## config.mk

```make
export PLATFORM = ihp-sg13g2
export DESIGN_NAME = upower_decode_issue
export DESIGN_NICKNAME = d
export VERILOG_FILES = /design/src/rtl/upower_pkg.sv /design/src/rtl/upower_field_decode.sv /design/src/rtl/upower_decode_issue.sv
export SDC_FILE = /design/constraint.sdc
export NUM_CORES = 1
export LEC_CHECK = 0
export BUFFER_PORTS_ARGS = -buffer_cell sg13g2_buf_2
export CAP_MARGIN = 10
export CORE_ASPECT_RATIO = 1.75
export CORE_UTILIZATION = 25
export CTS_CLUSTER_SIZE = 5
export DETAILED_ROUTE_END_ITERATION = 10
export REMOVE_ABC_BUFFERS = 1
export SLEW_MARGIN = 20
export SYNTH_ARGS = -nofsm -noshare
export SYNTH_HDL_FRONTEND = slang
export SYNTH_SLANG_ARGS = --single-unit
export TNS_END_PERCENT = 100
```

## constraint.sdc

```tcl
create_clock -name i_clk -period 3 [get_ports i_clk]
set_input_delay 0 -clock i_clk [delete_from_list [all_inputs] [get_ports i_clk]]
set_output_delay 0 -clock i_clk [all_outputs]
set_load 0.01 [all_outputs]
```

## src/rtl/upower_pkg.sv

```systemverilog
// Shared opcode/xo constants, decode classes and the issue packet layout.
package upower_pkg;

  localparam int XLEN = 64;
  localparam int ILEN = 32;

  localparam logic [5:0] OP_ADDI  = 6'd14;
  localparam logic [5:0] OP_ADDIS = 6'd15;
  localparam logic [5:0] OP_B     = 6'd18;
  localparam logic [5:0] OP_XL    = 6'd19;
  localparam logic [5:0] OP_ORI   = 6'd24;
  localparam logic [5:0] OP_XORI  = 6'd26;
  localparam logic [5:0] OP_ANDI  = 6'd28;
  localparam logic [5:0] OP_X     = 6'd31;
  localparam logic [5:0] OP_LWZ   = 6'd32;
  localparam logic [5:0] OP_LBZ   = 6'd34;
  localparam logic [5:0] OP_STW   = 6'd36;
  localparam logic [5:0] OP_STWU  = 6'd37;
  localparam logic [5:0] OP_STB   = 6'd38;
  localparam logic [5:0] OP_LHZ   = 6'd40;
  localparam logic [5:0] OP_LHA   = 6'd42;
  localparam logic [5:0] OP_STH   = 6'd44;
  localparam logic [5:0] OP_LD    = 6'd58;
  localparam logic [5:0] OP_STD   = 6'd62;

  localparam logic [8:0] XO_ADD   = 9'd266;
  localparam logic [8:0] XO_SUBF  = 9'd40;
  localparam logic [9:0] X_AND    = 10'd28;
  localparam logic [9:0] X_OR     = 10'd444;
  localparam logic [9:0] X_XOR    = 10'd316;
  localparam logic [9:0] X_NAND   = 10'd476;
  localparam logic [9:0] X_EXTSW  = 10'd986;

  typedef enum logic [2:0] {
    ALU_XO, ALU_X, D_ARITH, D_LOGIC, LOAD, STORE, BR, ILLEGAL
  } dec_class_e;

  typedef struct packed {
    logic [XLEN-1:0] rs;
    logic [XLEN-1:0] rt;
    logic [XLEN-1:0] bo;
    logic [XLEN-1:0] bi;
    logic [5:0]      opcode;
    logic [8:0]      xoxo;
    logic [9:0]      xox;
    logic            rc;
    logic            aa;
    logic [13:0]     ds;
    logic [15:0]     si;
    logic [1:0]      xods;
    logic            dest_we;
    logic [4:0]      dest_addr;
  } issue_pkt_t;

endpackage

```

## src/rtl/upower_field_decode.sv

```systemverilog
// Combinational instruction splitter: class, register routing and raw fields.
// Operand slots (rs/rt) of the returned packet are left 0; the top fills them.
module upower_field_decode
  import upower_pkg::*;
(
  input  logic [ILEN-1:0] i_instr,
  output dec_class_e      o_cls,
  output logic [4:0]      o_src_a,
  output logic [4:0]      o_src_b,
  output logic            o_use_a,
  output logic            o_use_b,
  output issue_pkt_t      o_pkt
);

  logic [5:0] w_op;
  logic [4:0] w_rt, w_ra, w_rb;
  logic [8:0] w_xoxo;
  logic [9:0] w_xox;

  assign w_op   = i_instr[31:26];
  assign w_rt   = i_instr[25:21];
  assign w_ra   = i_instr[20:16];
  assign w_rb   = i_instr[15:11];
  assign w_xoxo = i_instr[9:1];
  assign w_xox  = i_instr[10:1];

  // Classify the opcode and route source/dest indices; raw fields always pass
  always_comb begin
    o_cls     = ILLEGAL;
    o_src_a   = '0;
    o_src_b   = '0;
    o_use_a   = 1'b0;
    o_use_b   = 1'b0;
    o_pkt     = '0;
    o_pkt.opcode = w_op;
    o_pkt.bo     = {59'd0, w_rt};
    o_pkt.bi     = {59'd0, w_ra};
    o_pkt.rc     = i_instr[0];
    o_pkt.aa     = i_instr[1];
    o_pkt.ds     = i_instr[15:2];
    o_pkt.si     = i_instr[15:0];
    o_pkt.xods   = i_instr[1:0];
    case (w_op)
      OP_X: begin
        // XO match is checked first so an OE=1 add still decodes as XO-form
        if (w_xoxo == XO_ADD || w_xoxo == XO_SUBF) begin
          o_cls = ALU_XO;  o_pkt.xoxo = w_xoxo;
          o_src_a = w_ra;  o_use_a = 1'b1;
          o_src_b = w_rb;  o_use_b = 1'b1;
          o_pkt.dest_we = 1'b1;  o_pkt.dest_addr = w_rt;
        end else if (w_xox inside {X_AND, X_OR, X_XOR, X_NAND, X_EXTSW}) begin
          o_cls = ALU_X;   o_pkt.xox = w_xox;
          o_src_a = w_rt;  o_use_a = 1'b1;
          o_src_b = w_rb;  o_use_b = 1'b1;
          o_pkt.dest_we = 1'b1;  o_pkt.dest_addr = w_ra;
        end
      end
      OP_ADDI, OP_ADDIS: begin
        // RA=0 means literal zero, so r0 is neither read nor hazard-checked
        o_cls = D_ARITH;  o_src_a = w_ra;  o_use_a = (w_ra != 5'd0);
        o_pkt.dest_we = 1'b1;  o_pkt.dest_addr = w_rt;
      end
      OP_ORI, OP_XORI, OP_ANDI: begin
        o_cls = D_LOGIC;  o_src_a = w_rt;  o_use_a = 1'b1;
        o_pkt.dest_we = 1'b1;  o_pkt.dest_addr = w_ra;
      end
      OP_LWZ, OP_LBZ, OP_LHZ, OP_LHA, OP_LD: begin
        o_cls = LOAD;  o_src_a = w_ra;  o_use_a = (w_ra != 5'd0);
        o_pkt.dest_we = 1'b1;  o_pkt.dest_addr = w_rt;
      end
      OP_STW, OP_STWU, OP_STB, OP_STH, OP_STD: begin
        o_cls = STORE;
        o_src_a = w_ra;  o_use_a = 1'b1;
        o_src_b = w_rt;  o_use_b = 1'b1;
      end
      OP_B: o_cls = BR;
      OP_XL: begin
        o_cls = BR;
        o_src_a = w_rt;  o_use_a = 1'b1;
        o_src_b = w_ra;  o_use_b = 1'b1;
      end
      default: ;
    endcase
  end

endmodule

```

## src/rtl/upower_decode_issue.sv

```systemverilog
// Two-stage decode/issue front end with register scoreboard, backpressure and flush.
module upower_decode_issue
  import upower_pkg::*;
(
  input  logic            i_clk,
  input  logic            i_reset,
  input  logic            i_instr_valid,
  output logic            o_instr_ready,
  input  logic [ILEN-1:0] i_instr,
  input  logic            i_flush,
  output logic [4:0]      o_rf_addr_a,
  output logic [4:0]      o_rf_addr_b,
  input  logic [XLEN-1:0] i_rf_data_a,
  input  logic [XLEN-1:0] i_rf_data_b,
  input  logic            i_wb_valid,
  input  logic [4:0]      i_wb_addr,
  output logic            o_issue_valid,
  input  logic            i_issue_ready,
  output logic [XLEN-1:0] o_rs,
  output logic [XLEN-1:0] o_rt,
  output logic [XLEN-1:0] o_bo,
  output logic [XLEN-1:0] o_bi,
  output logic [5:0]      o_opcode,
  output logic [8:0]      o_xoxo,
  output logic [9:0]      o_xox,
  output logic            o_rc,
  output logic            o_aa,
  output logic [13:0]     o_ds,
  output logic [15:0]     o_si,
  output logic [1:0]      o_xods,
  output logic            o_dest_we,
  output logic [4:0]      o_dest_addr,
  output logic            o_illegal
);

  // [0] = decode register valid, [1] = issue register valid
  logic [1:0]      r_vld_pipe;
  logic [ILEN-1:0] r_dec_instr;
  issue_pkt_t      r_iss;
  logic [31:0]     r_busy;

  dec_class_e  w_cls;
  logic [4:0]  w_src_a, w_src_b;
  logic        w_use_a, w_use_b;
  issue_pkt_t  w_pkt, w_iss_pkt;
  logic [31:0] w_wb_clr, w_busy_eff, w_set;
  logic        w_illegal, w_hazard, w_iss_free, w_dec_adv, w_dec_leave;

  upower_field_decode u_dec (
    .i_instr (r_dec_instr),
    .o_cls   (w_cls),
    .o_src_a (w_src_a),
    .o_src_b (w_src_b),
    .o_use_a (w_use_a),
    .o_use_b (w_use_b),
    .o_pkt   (w_pkt)
  );

  // A same-cycle writeback already frees its register for the hazard check
  assign w_wb_clr   = i_wb_valid ? (32'd1 << i_wb_addr) : 32'd0;
  assign w_busy_eff = r_busy & ~w_wb_clr;
  assign w_illegal  = r_vld_pipe[0] && (w_cls == ILLEGAL);
  assign w_hazard   = (w_use_a && w_busy_eff[w_src_a]) || (w_use_b && w_busy_eff[w_src_b]);
  assign w_iss_free = !r_vld_pipe[1] || i_issue_ready;
  assign w_dec_adv  = r_vld_pipe[0] && !w_illegal && !w_hazard && w_iss_free;
  // Illegal words drop out of decode unconditionally
  assign w_dec_leave = w_dec_adv || w_illegal;
  assign w_set       = (w_dec_adv && w_pkt.dest_we) ? (32'd1 << w_pkt.dest_addr) : 32'd0;

  assign o_instr_ready = !r_vld_pipe[0] || w_dec_leave;
  assign o_illegal     = w_illegal;
  assign o_rf_addr_a   = r_vld_pipe[0] ? w_src_a : 5'd0;
  assign o_rf_addr_b   = r_vld_pipe[0] ? w_src_b : 5'd0;

  // Attach register-file operands; unused slots are forced to zero
  always_comb begin
    w_iss_pkt    = w_pkt;
    w_iss_pkt.rs = w_use_a ? i_rf_data_a : '0;
    w_iss_pkt.rt = w_use_b ? i_rf_data_b : '0;
  end

  // Decode and issue registers with handshake; flush kills both stages
  always_ff @(posedge i_clk) begin
    if (i_reset) begin
      r_vld_pipe  <= '0;
      r_dec_instr <= '0;
      r_iss       <= '0;
    end else if (i_flush) begin
      r_vld_pipe  <= '0;
    end else begin
      if (i_instr_valid && o_instr_ready) begin
        r_vld_pipe[0] <= 1'b1;
        r_dec_instr   <= i_instr;
      end else if (w_dec_leave) begin
        r_vld_pipe[0] <= 1'b0;
      end
      if (w_dec_adv) begin
        r_vld_pipe[1] <= 1'b1;
        r_iss         <= w_iss_pkt;
      end else if (i_issue_ready) begin
        r_vld_pipe[1] <= 1'b0;
      end
    end
  end

  // Scoreboard: writebacks clear, issue sets; set wins on the same register
  always_ff @(posedge i_clk) begin
    if (i_reset) r_busy <= '0;
    else         r_busy <= (r_busy & ~w_wb_clr) | (i_flush ? 32'd0 : w_set);
  end

  assign o_issue_valid = r_vld_pipe[1];
  assign o_rs          = r_iss.rs;
  assign o_rt          = r_iss.rt;
  assign o_bo          = r_iss.bo;
  assign o_bi          = r_iss.bi;
  assign o_opcode      = r_iss.opcode;
  assign o_xoxo        = r_iss.xoxo;
  assign o_xox         = r_iss.xox;
  assign o_rc          = r_iss.rc;
  assign o_aa          = r_iss.aa;
  assign o_ds          = r_iss.ds;
  assign o_si          = r_iss.si;
  assign o_xods        = r_iss.xods;
  assign o_dest_we     = r_iss.dest_we;
  assign o_dest_addr   = r_iss.dest_addr;

endmodule

```

Word level (Yosys, flattened, before mapping)

Cells that the tools add are included.

Flip-flop bits (word level): 269
Bits in latches: 0
RAM bits: 0
Memory bits (read-only): 0
Bits of input ports: 171
Output and inout bits: 334
Memories: 0

Add/subtract/negate cells: 0
Multipliers: 0
Divide/modulo/power cells: 0
$lt $le $gt $ge: 2
Eq/ne operators: 26
Shifts and indexed selects: 2
Mux-type cells: 35
Bitwise gates (word level): 4
Reduce and logical (&&, ||, !) cells: 34

Operators with widths:

| kind                                                                 | count |
|---|---|
| 64-bit 2-to-1 mux                                                    | 2 |
| 32-bit 2-to-1 mux                                                    | 3 |
| 1-bit by 5-bit left shift with 32-bit output, first input constant   | 2 |
| 6-bit == test, second input constant                                 | 10 |
| 6-bit by 5-bit == test with 1-bit output, second input constant      | 6 |
| 32-bit AND                                                           | 1 |
| 32-bit NOT                                                           | 1 |
| 32-bit bitwise OR                                                    | 1 |
| 10-bit by 9-bit == test with 1-bit output, second input constant     | 3 |
| 5-bit 2-to-1 mux                                                     | 6 |
| 5-bit one-hot mux with 3 select lines                                | 2 |
| 10-bit 2-to-1 mux                                                    | 2 |
| 19-bit 2-to-1 mux                                                    | 1 |
| 3-bit one-hot mux with 6 select lines                                | 1 |
| 6-bit one-hot mux with 3 select lines                                | 1 |
| 6-bit by 4-bit == test with 1-bit output, second input constant      | 2 |
| 5-bit by 6-bit < comparator with 1-bit output, second input constant | 2 |
| 6-bit 2-to-1 mux                                                     | 2 |
| 12-bit OR reduction                                                  | 1 |
| 1-bit binary-select mux with 5-bit select                            | 2 |
| 10-bit == test, second input constant                                | 1 |
| 10-bit by 5-bit == test with 1-bit output, second input constant     | 1 |
| 5-bit nonzero test                                                   | 2 |
| 5-bit OR reduction                                                   | 2 |
| 20 further kinds                                                     | 46 |

Longest topological paths before layout

Gate-level depths: netlist of the first run.

Word-level depth: 16
Gate-level depth with buffers: 18
Mapped depth without buffers: 11

Modules after synthesis

A second synthesis of the first run with hierarchy kept.

Cell total of the unflattened synthesis: 2550
Area total of the unflattened synthesis: 42158.6 um2

Modules (own cells, without submodules):

| module              | times used | cells each | area an instance (um2) |
|---|---|---|---|
| upower_decode_issue | 1          | 2098       | 38566.5 |
| upower_field_decode | 1          | 452        | 3592.1 |

Worst setup path after synthesis of the first run

OpenSTA, ideal clock, no wires.

Path type: register -> register
Start point: reg r_dec_instr[6]
End point: reg r_dec_instr[10]
Setup time: 0.122 ns
Arrival: 2.203 ns
Data required time: 2.878 ns
Setup slack: 0.676 ns
Stages on the path, launching flop included: 17
Buffers on the path: 5
Cells stage by stage: dfrbpq_1 -> buf_8 -> nand3b_1 -> nor4_2 -> a21oi_2 -> a21o_1 -> buf_2 -> and2_1 -> buf_2 -> mux4_1 -> a221oi_1 -> a221oi_1 -> or4_1 -> o21ai_1 -> buf_8 -> buf_16 -> mux2_1

Word-level cells in the longest chain between the ends: 16
Elaborated cells between the ends (all ways): 40
Those cells by class: 8 x eq/ne; 17 x mux; 15 x reduce/logical

Ends and longest elaborated chain:

| element                                                           | RTL line                  | text |
|---|---|---|
| from (decl)                                                       | upower_decode_issue.sv:38 | `logic [ILEN-1:0] r_dec_instr;` |
| from (signal assigned)                                            | upower_decode_issue.sv:93 | `r_dec_instr <= i_instr;` |
| 10-bit by 5-bit == test with 1-bit output (tied with other cells) | upower_field_decode.sv:51 | `end else if (w_xox inside {X_AND, X_OR, X_XOR, X_NAND, X_EXTSW}) begin` |
| 5-bit nonzero test                                                | upower_field_decode.sv:51 |  |
| 5-bit 2-to-1 mux                                                  | upower_field_decode.sv:51 |  |
| 5-bit 2-to-1 mux                                                  | upower_field_decode.sv:46 | `if (w_xoxo == XO_ADD \|\| w_xoxo == XO_SUBF) begin` |
| 5-bit one-hot mux with 3 select lines                             | upower_field_decode.sv:43 | `case (w_op)` |
| 1-bit binary-select mux with 5-bit select                         | upower_decode_issue.sv:63 | `assign w_hazard = (w_use_a && w_busy_eff[w_src_a]) \|\| (w_use_b && w_busy_eff[w_src_b]);` |
| 1-bit 2-to-1 mux (implied by the code)                            | upower_decode_issue.sv:63 |  |
| 1-bit logical AND                                                 | upower_decode_issue.sv:63 |  |
| 1-bit logical OR                                                  | upower_decode_issue.sv:63 |  |
| 1-bit logical NOT                                                 | upower_decode_issue.sv:65 | `assign w_dec_adv = r_vld_pipe[0] && !w_illegal && !w_hazard && w_iss_free;` |
| 1-bit logical AND (2 in a row)                                    | upower_decode_issue.sv:65 |  |
| 1-bit logical OR (*)                                              | upower_decode_issue.sv:67 | `assign w_dec_leave = w_dec_adv \|\| w_illegal;` |
| 1-bit logical OR (*)                                              | upower_decode_issue.sv:70 | `assign o_instr_ready = !r_vld_pipe[0] \|\| w_dec_leave;` |
| 1-bit logical AND (*)                                             | upower_decode_issue.sv:91 | `if (i_instr_valid && o_instr_ready) begin` |
| 2-bit AND reduction (no source line) (*)                          | --                        |  |

Mark *: on every way between the ends. The rest lies on a longest branch, timed or not. The select of a mux whose other input is x is not followed.
A chain may end at the register's enable or synchronous reset.

Worst setup path after layout of the first run

Start point: reg r_dec_instr[30]
End point: reg r_iss (netlist bit o_rs[21])

Word-level cells in the longest chain between the ends: 11
Elaborated cells between the ends (all ways): 49
Those cells by class: 19 x eq/ne; 10 x mux; 20 x reduce/logical

Ends and longest elaborated chain:

| element                                                      | RTL line                  | text |
|---|---|---|
| 6-bit == test (tied with other cells)                        | upower_field_decode.sv:43 |  |
| 12-bit OR reduction (no source line) (tied with other cells) | --                        |  |
| 5-bit one-hot mux with 3 select lines                        | upower_field_decode.sv:43 |  |
| 1-bit binary-select mux with 5-bit select                    | upower_decode_issue.sv:63 |  |
| 1-bit 2-to-1 mux (implied by the code)                       | upower_decode_issue.sv:63 |  |
| 1-bit logical AND                                            | upower_decode_issue.sv:63 |  |
| 1-bit logical OR                                             | upower_decode_issue.sv:63 |  |
| 1-bit logical NOT                                            | upower_decode_issue.sv:65 |  |
| 1-bit logical AND (2 in a row)                               | upower_decode_issue.sv:65 |  |
| 2-bit AND reduction (no source line)                         | --                        |  |
| to (signal assigned)                                         | upower_decode_issue.sv:99 | `r_iss <= w_iss_pkt;` |
| to (decl)                                                    | upower_decode_issue.sv:39 | `issue_pkt_t r_iss;` |

Parallel ways exist; a longest one is shown, timed or not. The select of a mux whose other input is x is not followed.

==> Implementation_results.wiki, run 1 <==
{| class="wikitable"
! Metric !! Value
|-
| Status || finished clean
|-
| Register-to-register setup slack || 0.18 ns
|-
| Count of endpoints failing hold in the final timing report || 0
|-
| Min-Delay Endpoint || o_rt[25]
|-
| Antenna diode count || 0
|-
| CTS HTree Levels || 3
|-
| HPWL reported at the end of detailed placement || about 64000 microns
|-
| Clock slew at reported path FFs || approximately 0.020 ns
|-
| Global placement routability congestion || 0.573
|-
| Max-slew violation count || 0
|-
| Total grt overflow || 0
|-
| Count of non-filler cells in the finished layout || about 2.6k
|-
| Data arrival at the endpoint of the critical path || approximately 3 ns
|-
| Peak VDD IR || ~5.6 mV
|-
| Areal power density over the cells || between 200 and 300 nW/um^2
|-
| Number of instances in the placed design || between 2k and 2.5k
|-
| Type of the tightest min-delay check || in -> reg
|-
| Total Routed Length || about 80000 microns
|-
| Required time at the endpoint of the critical path || 3.15 ns
|-
| Die width || around 280 microns
|-
| Worst R2R Path Depth || 18
|-
| Via Count || approximately 15k
|-
| Synth top cells by count || 242 x dfrbpq_1, 222 x o21ai_1, 216 x buf_1
|-
| CTS buffer count || 58
|-
| Initial Util || 0.253
|-
| Number of iterations in the first detailed-routing pass || 5
|-
| Root buffer selected by CTS || buf_16
|-
| Launch point of the worst hold path || i_reset
|-
| Routed len/inst || 31.3 microns
|-
| Synthesis-to-finish area growth || 43.8%
|-
| Largest buffer count on any clock path || 3
|-
| Cell type with the largest total area after synthesis || dfrbpq_1
|-
| Flops & latches, synth || about 240
|-
| Final critical-path share of the clock period || 0.942
|-
| Library cell with the highest instance count after synthesis || dfrbpq_1
|-
| Routed via count divided by cell count || between 5 and 6
|-
| Startpoint type of the worst setup path || register
|-
| Die Outline Area || ~130000 sq um
|-
| Count of yosys warnings during synthesis || 1
|-
| Total of buffers placed on input and output ports || 380
|-
| Cell variety after synth || 33
|-
| Leakage power summed over all cells || between 4000 and 5000 nW
|-
| CTS tree || done
|-
| Final min period || ~2.8 ns
|-
| Die boundary height || between 400 and 500 microns
|-
| Clock sink total || about 240
|-
| IO Count || roughly 510
|-
| Largest clock skew in the final design || around 0.011 ns
|-
| Cell types with the largest area share after synthesis || dfrbpq_1 46%, o21ai_1 7.9%, a21oi_1 7.0%
|-
| Row Count || roughly 110
|-
| Netlist Area Pre-Place || 25600 sq um
|-
| Hold slack final || around 0.099 ns
|-
| Max-fanout violation count || 0
|-
| DR iter-0 viols || 1126
|-
| Kind of end point of the critical path || register
|-
| Max-cap violations || 0
|-
| Clock latency on the worst-skew pair || around 0.29 ns
|-
| Tightest slew margin relative to the limit || 0.840
|-
| Metal4 WL || around 4900 microns
|-
| Share of cells above drive strength 1 || 0.210
|-
| Fraction of post-synthesis cell area in the top cell type by area || 0.463
|-
| Worst Tran Pin Value || approximately 0.4 ns
|-
| Largest driver fanout on the critical path || 8
|-
| Worst Hold Depth || 3
|-
| Sequential cell area fraction in the yosys report || 0.463
|-
| Metal3 Wirelength || roughly 32000 microns
|-
| Tap cell count || 0
|-
| Wire length the detailed router placed on Metal2 || roughly 43000 microns
|-
| Antenna violations before repair || 0
|-
| Remaining antenna violation count after routing || 0
|-
| FF-to-FF Start || r_dec_instr[30]
|-
| Vias in the first global route || approximately 14k
|-
| Net count of the finished layout || between 2k and 3k
|-
| Synthesized area divided by synthesized cell count || approximately 16 sq um
|-
| Placeable core area || 101000 sq um
|-
| Worst reg2reg path endpoint || o_rs[21]
|-
| Pin count of the biggest net entering global routing || 9
|-
| Number of instances in the synthesized netlist || roughly 1.6k
|-
| Worst Path Class, Setup || reg -> reg
|-
| Dominant synthesized flop cell || dfrbpq_1
|-
| Final setup viols || 0
|-
| Timing-limited maximum frequency || roughly 350 MHz
|-
| Overall fraction of global-route tracks in use || 0.0794
|-
| Global-route wire length before repair || about 110000 microns
|-
| Total DRC errors in the routed layout || 0
|}
==> routing by layer <==
metal / vias to the layer above / global-route usage / part of all wire
Metal4: 0 / 0.00455 / 0.062
Metal3: 556 / 0.111 / 0.40
Metal2: 6698 / 0.213 / 0.54
Metal1: 7287 / - / -
Metal5: - / 0 / 0
==> sequential cells by signal, indices dropped and copies added, names as in the netlist <==
register / cells
o_rs: 64
o_dest_we: 1
r_vld_pipe: 2
r_dec_instr: 32
o_bi: 5
o_bo: 5
o_dest_addr: 5
o_ds: 14
r_busy: 32
o_rt: 64
o_xoxo: 3
o_xox: 7
o_si: 2
o_opcode: 6
==> cells in the final DEF (no fill, tap or decap), types with 8 or more instances in the layout <==
master,netlist,final
buf_2,51,410
a221oi_1,17,17
nor2b_1,137,134
or4_1,19,19
inv_1,41,40
a22oi_1,13,13
a21o_1,14,12
a21oi_1,197,196
dlygate4sd3_1,0,164
dfrbpq_1,242,241
nand3_1,117,117
nand4_1,77,77
mux2_1,43,43
nand2b_1,17,17
or2_1,24,24
nor2_1,26,26
buf_1,216,188
nor3_1,17,16
mux4_1,9,9
buf_16,3,66
buf_4,30,8
buf_8,16,27
tielo,1,124
nand3b_1,8,8
nand2_1,34,34
a21oi_2,13,14
o21ai_1,222,222
and2_1,24,24
tiehi,1,242
==> kinds of logic (layout without fill, tap and decap cells) <==
| kind of cell | Yosys count | in the layout | synth area share |
|---|---|---|---|
| AND/OR/NAND/NOR | 511 | 511 | 0.190 |
| buffers and inverters | 357 | 904 | 0.125 |
| other | 2 | 366 | 0.000567 |
| multiplexers | 52 | 52 | 0.0439 |
| flip-flops | 242 | 242 | 0.463 |
| AO/OA/AOI/OAI | 476 | 476 | 0.178 |
==> per-stage QoR <==
stage / area, sq um / total power, mW / utilization / TNS [ns] / setup slack, ns
global route: 36800 / 9.72 / 0.363 / -0.00670 / -0.00670
detailed placement: 31000 / 4.91 / 0.306 / 0 / 0.00757
floorplan: 25300 / 4.69 / - / -864.44 / -5.61
finish: 36800 / 9.47 / 0.363 / 0 / 0.175
global placement: 31000 / 4.91 / 0.306 / 0 / 0.0129
CTS: 36700 / 9.51 / 0.362 / 0 / 0.00516
==> power breakdown <==
group,internal [mW],switching [mW]
clock,3.16,1.27
sequential,4.42,0.0319
combinational,0.302,0.285
==> worst max-delay path: stages (launching register included) <==
cell	delay, ns
dfrbpq_1	0.23
buf_8	0.11
and2_1	0.11
and4_1	0.21
nand3_1	0.16
nand3b_1	0.13
buf_2	0.11
a21oi_1	0.06
buf_4	0.12
mux4_1	0.22
a22oi_1	0.10
a221oi_1	0.23
a21o_2	0.16
buf_4	0.14
buf_8	0.09
buf_2	0.13
buf_8	0.11
nand4_1	0.17
a21oi_1	0.11
==> final cells by class <==
type / instances / area [sq um]
inverters: 41 / 225
tie cells: 366 / 2660
flip-flops and latches: 242 / 11900
clock buffers: 66 / 2970
fillers: 6443 / 64500
multi-input cells: 1039 / 10600
repair buffers: 797 / 8540
==> worst max path at each step <==
stage                          startpoint             end  slack, ns  cells past startpoint
after floorplan           r_dec_instr[31]  r_dec_instr[0]      -5.61                     10
after global placement    r_dec_instr[27]  r_dec_instr[7]       0.01                     13
after detailed placement  r_dec_instr[26]        o_rs[21]      0.008                     17
after CTS                  r_dec_instr[5]   o_instr_ready      0.005                     17
after global routing      r_dec_instr[31]   o_instr_ready     -0.007                     17
final                     r_dec_instr[30]        o_rs[21]       0.18                     18
==> what timing repair did <==
item / in CTS / in global routing
endpoints found under the hold margin: 162 / 0
endpoints found under the setup margin: 2 / 183
hold buffers: 164 / 0
setup buffers: 1 / 11
pin swaps: 0 / 4
gates resized for setup: 1 / 14
Note: power is estimated with default switching activity, not from simulation.
==> inputs of run 2 (changes only) <==
- CTS_BUF_LIST: unset -> sg13g2_buf_8
==> Implementation_results.wiki, run 2 (synthesis gave the netlist of run 1 again) <==
{| class="wikitable"
! Metric !! Value
|-
| Clock slew at reported path FFs || 0.03 ns (about the same)
|-
| Post-route design area || 35400 sq um (-3.9%)
|-
| Largest buffer count on any clock path || 3 (unchanged)
|-
| Tap cell count || 0 (unchanged)
|-
| Routed via count divided by cell count || 5.73 (+0.54%)
|-
| Total Routed Length || 79500 microns (-0.41%)
|-
| Antenna violations before repair || 0 (unchanged)
|-
| Row Count || 111 (unchanged)
|-
| Total DRC errors in the routed layout || 0 (unchanged)
|-
| Total area of multi-input combinational cells || 10600 sq um (unchanged)
|-
| Final setup viols || 0 (unchanged)
|-
| Peak VDD IR || 3.58 mV (-37%)
|-
| FF-to-FF Start || r_dec_instr[27]
|-
| Worst Slack Setup Final || 0.185 ns (+0.00947 ns)
|-
| Max-slew violation count || 0 (unchanged)
|-
| Share of cells above drive strength 1 || 0.210 (-0.000455)
|-
| Post-place setup slack || 0.00757 ns (unchanged)
|-
| Worst reg2reg path endpoint || o_rs[46]
|-
| Vias in the first global route || 14.0k (-0.20%)
|-
| Clock latency on the worst-skew pair || 0.32 ns (+0.03 ns)
|-
| Largest clock skew in the final design || 0.0154 ns (+0.00430 ns)
|-
| Total grt overflow || 0 (unchanged)
|-
| Net count of the finished layout || 2712 (-0.15%)
|-
| Status || finished clean
|-
| Required time at the endpoint of the critical path || 3.00 ns (-0.15 ns)
|-
| Die boundary height || 458 microns (unchanged)
|-
| Placeable core area || 101000 sq um (unchanged)
|-
| Count of endpoints failing hold in the final timing report || 0 (unchanged)
|-
| Timing-limited maximum frequency || 355 MHz (+0.34%)
|-
| Count of non-filler cells in the finished layout || 2547 (-0.16%)
|-
| Synthesis-to-finish area growth || 38.1%
|-
| CTS HTree Levels || 3 (unchanged)
|-
| Max-cap violations || 0 (unchanged)
|-
| Leakage power summed over all cells || 4320 nW (+0.94%)
|-
| Unrepaired setup endpoints after global routing || true
|-
| Storage element area || 11900 sq um (about the same)
|-
| Max incr delay on CP || 0.27 ns (+0.04 ns)
|-
| Hold slack final || 0.0638 ns (-0.0350 ns)
|-
| Die width || 277 microns (unchanged)
|-
| Root buffer selected by CTS || buf_8
|-
| Via Count || 14.6k (+0.39%)
|-
| Global-route wire length before repair || 113000 microns (-0.15%)
|-
| Leading cell types in the layout, fill and taps excluded || 408 x buf_2, 242 x tiehi, 240 x dfrbpq_1
|-
| Global placement routability congestion || 0.573 (unchanged)
|-
| Total of buffers placed on input and output ports || 380 (unchanged)
|-
| DR iter-0 viols || 1177 (+4.5%)
|-
| End point of the critical path || o_instr_ready
|-
| Ordered cell list for the critical path || nor2b_2, and4_1, buf_1, nor2_1, a221oi_1, a21oi_1, buf_4, mux4_1, a22oi_1, a221oi_1, a21oi_2, buf_2, buf_8, nor2_1, a21o_2, buf_2
|-
| CTS buffer count || 58 (unchanged)
|-
| Antenna diode count || 0 (unchanged)
|-
| Final critical-path share of the clock period || 0.938 (-0.00316)
|-
| Worst R2R Path Depth || 17 (-1)
|-
| Remaining antenna violation count after routing || 0 (unchanged)
|-
| Startpoint type of the worst setup path || register
|-
| Routed len/inst || 31.2 microns (-0.25%)
|-
| Type of the tightest min-delay check || in -> reg
|-
| Number of iterations in the first detailed-routing pass || 5 (unchanged)
|-
| Kind of end point of the critical path || output pin
|-
| Overall fraction of global-route tracks in use || 0.0793 (-0.000142)
|-
| Launching element of the worst setup path || r_dec_instr[27]
|-
| Initial Util || 0.253 (unchanged)
|-
| Worst Tran Pin Value || 0.401 ns (+0.0000772 ns)
|-
| Register-to-register setup slack || 0.20 ns (+0.02 ns)
|-
| Largest driver fanout on the critical path || 8 (unchanged)
|-
| Placement-stage cell area || 31000 sq um (unchanged)
|-
| CTS tree || done
|-
| Pin count of the biggest net entering global routing || 9 (unchanged)
|-
| Clock sink total || 242 (unchanged)
|-
| IO Count || 505 (unchanged)
|-
| Tightest slew margin relative to the limit || 0.840 (about the same)
|-
| Number of instances in the placed design || 2309 (unchanged)
|-
| Max-fanout violation count || 0 (unchanged)
|-
| Critical Path Slowest Stage Cell || dfrbpq_1
|-
| Areal power density over the cells || 216 nW/um^2 (-16%)
|-
| Final core utilization || 0.349 (-0.0143)
|-
| Setup TNS after final layout || 0 ns (unchanged)
|-
| Most frequent standard cell in the layout excluding fill and tap cells || buf_2
|-
| Final min period || 2.82 ns (-0.00947 ns)
|-
| Tot Pwr || 7.65 mW (-19%)
|-
| HPWL reported at the end of detailed placement || 63900 microns (unchanged)
|-
| Die Outline Area || 127000 sq um (unchanged)
|-
| Worst Path Class, Setup || reg -> out
|-
| Fill cell count || 6574 (+2.0%)
|-
| Data arrival at the endpoint of the critical path || 2.82 ns (-0.16 ns)
|}
## run 2: changes by cell type in the layout (fill, tap and decap cells not counted)
cell	delta
buf_16	-65
inv_2	-1
buf_1	-2
dfrbpq_2	+1
inv_1	+1
buf_2	-2
dfrbpq_1	-1
buf_8	+65
## run 2: cell type report
type	count	share of cell area
sequential	242	0.335
multi-input combinational	1039	0.299
timing repair buffer	793	0.240
tie	366	0.0751
clock buffer	66	0.0440
inverter	41	0.00631
## run 2: timing repair
action	in CTS	in global routing
pin swaps	0	4
setup buffers	1	7
setup endpoints to repair	2	183
resized for setup	1	13
hold endpoints to repair	162	0
hold buffers	164	0
## run 2: metal layers
layer   vias up  track usage  wire length, microns
Metal5        -            0                    34
Metal4        9      0.00418                  4680
Metal3      542        0.110                 31700
Metal2     6774        0.213                 43100
Metal1     7272            -                     -
## run 2: power breakdown
group          switching [mW]  internal (mW)
clock                    1.01           1.61
sequential             0.0317           4.41
combinational           0.284          0.301
## run 2: critical path, delay by kind of cell, from the launching register on
| family | cells | cell delay (ns) |
|---|---|---|
| compound gates | 6 | 0.83 |
| simple gates | 4 | 0.59 |
| buf+inv | 5 | 0.59 |
| flops | 1 | 0.27 |
| mux | 1 | 0.22 |
## run 2: how the worst min path moves through the flow
stage	from	end	slack [ns]	cells after the start
after floorplan	i_reset	r_busy[17]	0.05	1
after global placement	i_rf_data_a[27]	o_rs[27]	0.18	3
after detailed placement	i_rf_data_a[42]	o_rs[42]	0.19	3
after CTS	i_reset	o_rt[24]	0.03	3
after global routing	i_reset	o_rt[31]	0.03	3
final	i_reset	o_rt[44]	0.06	3
==> inputs of run 3 (changes only) <==
- CORE_ASPECT_RATIO: 1.75 -> unset
==> Implementation_results.wiki, run 3 (synthesis gave the netlist of run 1 again) <==
{| class="wikitable"
! Metric !! Value
|-
| Status || finished clean
|-
| IO Count || 505 (unchanged)
|-
| Largest clock skew in the final design || 0.0248 ns (+0.00948 ns)
|-
| Share of cells above drive strength 1 || 0.206 (-0.00325)
|-
| Worst Path Class, Setup || reg -> reg
|-
| Placement-stage cell area || 30800 sq um (-0.79%)
|-
| Row Count || 84 (-24%)
|-
| Data arrival at the endpoint of the critical path || 3.10 ns (+0.28 ns)
|-
| Timing-limited maximum frequency || 345 MHz (-2.9%)
|-
| Remaining antenna violation count after routing || 0 (unchanged)
|-
| Clock latency on the worst-skew pair || 0.34 ns (+0.02 ns)
|-
| Worst Tran Pin Value || 0.473 ns (+0.0714 ns)
|-
| Clock slew at reported path FFs || 0.03 ns (about the same)
|-
| Leading cell types in the layout, fill and taps excluded || 423 x buf_2, 242 x tiehi, 237 x dfrbpq_1
|-
| Die width || 355 microns (+28%)
|-
| Root buffer selected by CTS || buf_8
|-
| Net count of the finished layout || 2757 (+1.7%)
|-
| Required time at the endpoint of the critical path || 3.20 ns (+0.20 ns)
|-
| Die boundary height || 355 microns (-23%)
|-
| Via Count || 14.1k (-3.7%)
|-
| Total Routed Length || 79600 microns (+0.17%)
|-
| CTS buffer count || 58 (unchanged)
|-
| Final min period || 2.90 ns (+0.0855 ns)
|-
| Die Outline Area || 126000 sq um (-0.70%)
|-
| Count of endpoints failing hold in the final timing report || 0 (unchanged)
|-
| Routed via count divided by cell count || 5.42 (-5.4%)
|-
| Final critical-path share of the clock period || 0.967 (+0.0285)
|-
| Placeable core area || 102000 sq um (+0.20%)
|-
| Hold slack final || 0.0508 ns (-0.0129 ns)
|-
| Initial Util || 0.252 (-0.000502)
|-
| HPWL reported at the end of detailed placement || 62400 microns (-2.4%)
|-
| Max-slew violation count || 0 (unchanged)
|-
| Global-route wire length before repair || 114000 microns (+0.88%)
|-
| Max-fanout violation count || 0 (unchanged)
|-
| Leakage power summed over all cells || 4340 nW (+0.30%)
|-
| Final core utilization || 0.349 (-0.000603)
|-
| DR iter-0 viols || 748 (-36%)
|-
| Vias in the first global route || 15.0k (+7.2%)
|-
| Routed len/inst || 30.7 microns (-1.6%)
|-
| Tot Pwr || 7.64 mW (-0.13%)
|-
| Most frequent standard cell in the layout excluding fill and tap cells || buf_2
|-
| Total grt overflow || 0 (unchanged)
|-
| Tap cell count || 0 (unchanged)
|-
| Tightest slew margin relative to the limit || 0.812 (-0.0285)
|-
| Max-cap violations || 0 (unchanged)
|-
| Peak VDD IR || 3.36 mV (-6.3%)
|-
| Type of the tightest min-delay check || in -> reg
|-
| Kind of end point of the critical path || register
|-
| Startpoint type of the worst setup path || register
|-
| Post-route design area || 35400 sq um (about the same)
|-
| Overall fraction of global-route tracks in use || 0.0798 (+0.000546)
|-
| Areal power density over the cells || 216 nW/um^2 (-0.16%)
|-
| Largest driver fanout on the critical path || 8 (unchanged)
|-
| Number of iterations in the first detailed-routing pass || 5 (unchanged)
|-
| Antenna diode count || 0 (unchanged)
|-
| Largest buffer count on any clock path || 3 (unchanged)
|-
| Clock sink total || 242 (unchanged)
|-
| Final setup viols || 0 (unchanged)
|-
| CTS HTree Levels || 3 (unchanged)
|-
| Global placement routability congestion || 0.619 (+8.1%)
|-
| Total of buffers placed on input and output ports || 380 (unchanged)
|-
| CTS tree || done
|-
| Synthesis-to-finish area growth || 38.2% (about the same)
|-
| Antenna violations before repair || 0 (unchanged)
|-
| Pin count of the biggest net entering global routing || 9 (unchanged)
|-
| Total DRC errors in the routed layout || 0 (unchanged)
|}
-- run 3: cell count changes in the layout (fill, tap and decap cells not counted), moves of 3 or more --
cell	delta
buf_4	+3
buf_1	+49
dfrbpq_2	+3
buf_8	-21
buf_2	+15
dfrbpq_1	-3
-- run 3: metrics by stage --
| step | TNS, ns | cells | worst slack (ns) |
|---|---|---|---|
| after floorplan | -864.44 | 1688 | -5.61 |
| after global placement | -0.277 | 2330 | -0.0619 |
| after detailed placement | -0.654 | 2332 | -0.0851 |
| after CTS | 0 | 2565 | 0.00295 |
| after global routing | -0.668 | 2592 | -0.0584 |
| final | 0 | 2592 | 0.0991 |
-- run 3: critical path: stages (launching register included) --
cell and delay, ns:
dfrbpq_2 0.22, nor2b_2 0.12, a221oi_1 0.08, or4_1 0.30
buf_1 0.11, a21oi_2 0.14, a21oi_2 0.11, buf_2 0.12
mux4_1 0.19, a221oi_1 0.20, a221oi_1 0.18, buf_2 0.13
or4_1 0.16, o21ai_1 0.20, buf_8 0.15, buf_4 0.13
buf_1 0.10, mux2_1 0.16
-- run 3: power breakdown --
part,internal [mW],switching [mW]
combinational,0.292,0.279
clock,1.61,1.01
sequential,4.41,0.0347
-- run 3: area by class of cell --
cell class / count / area, sq um
Tie cell: 366 / 2660
Fill cell: 6558 / 66100
Clock buffer: 66 / 1560
Inverter: 41 / 223
Multi-Input combinational cell: 1039 / 10600
Timing Repair Buffer: 838 / 8500
Sequential cell: 242 / 11900
-- run 3: final timing paths --
path | from | endpoint | slack, ns | cells past startpoint
worst max-delay path | r_dec_instr[5] | r_dec_instr[8] | 0.1 | 17
worst min-delay path | i_reset | r_dec_instr[5] | 0.05 | 3
worst max register to register | r_dec_instr[5] | r_dec_instr[8] | 0.1 | 17
worst min register to register | o_dest_addr[1] | o_dest_addr[1] | 0.30 | 2
-- run 3: repair_timing --
action / 4_1_cts / 5_1_grt
setup buffers: 3 / 27
setup endpoints to repair: 42 / 215
pin swaps: 1 / 13
hold buffers: 164 / 0
hold endpoints to repair: 162 / 0
gates resized for setup: 6 / 41
-- run 3: per-layer routing --
layer,share of wire,routed length (microns),track usage,vias to the layer above
Metal3,0.55,44100,0.161,296
Metal5,0.0025,196,0.000541,-
Metal2,0.42,33700,0.154,6376
Metal4,0.020,1630,0.00157,17
Metal1,-,-,-,7365
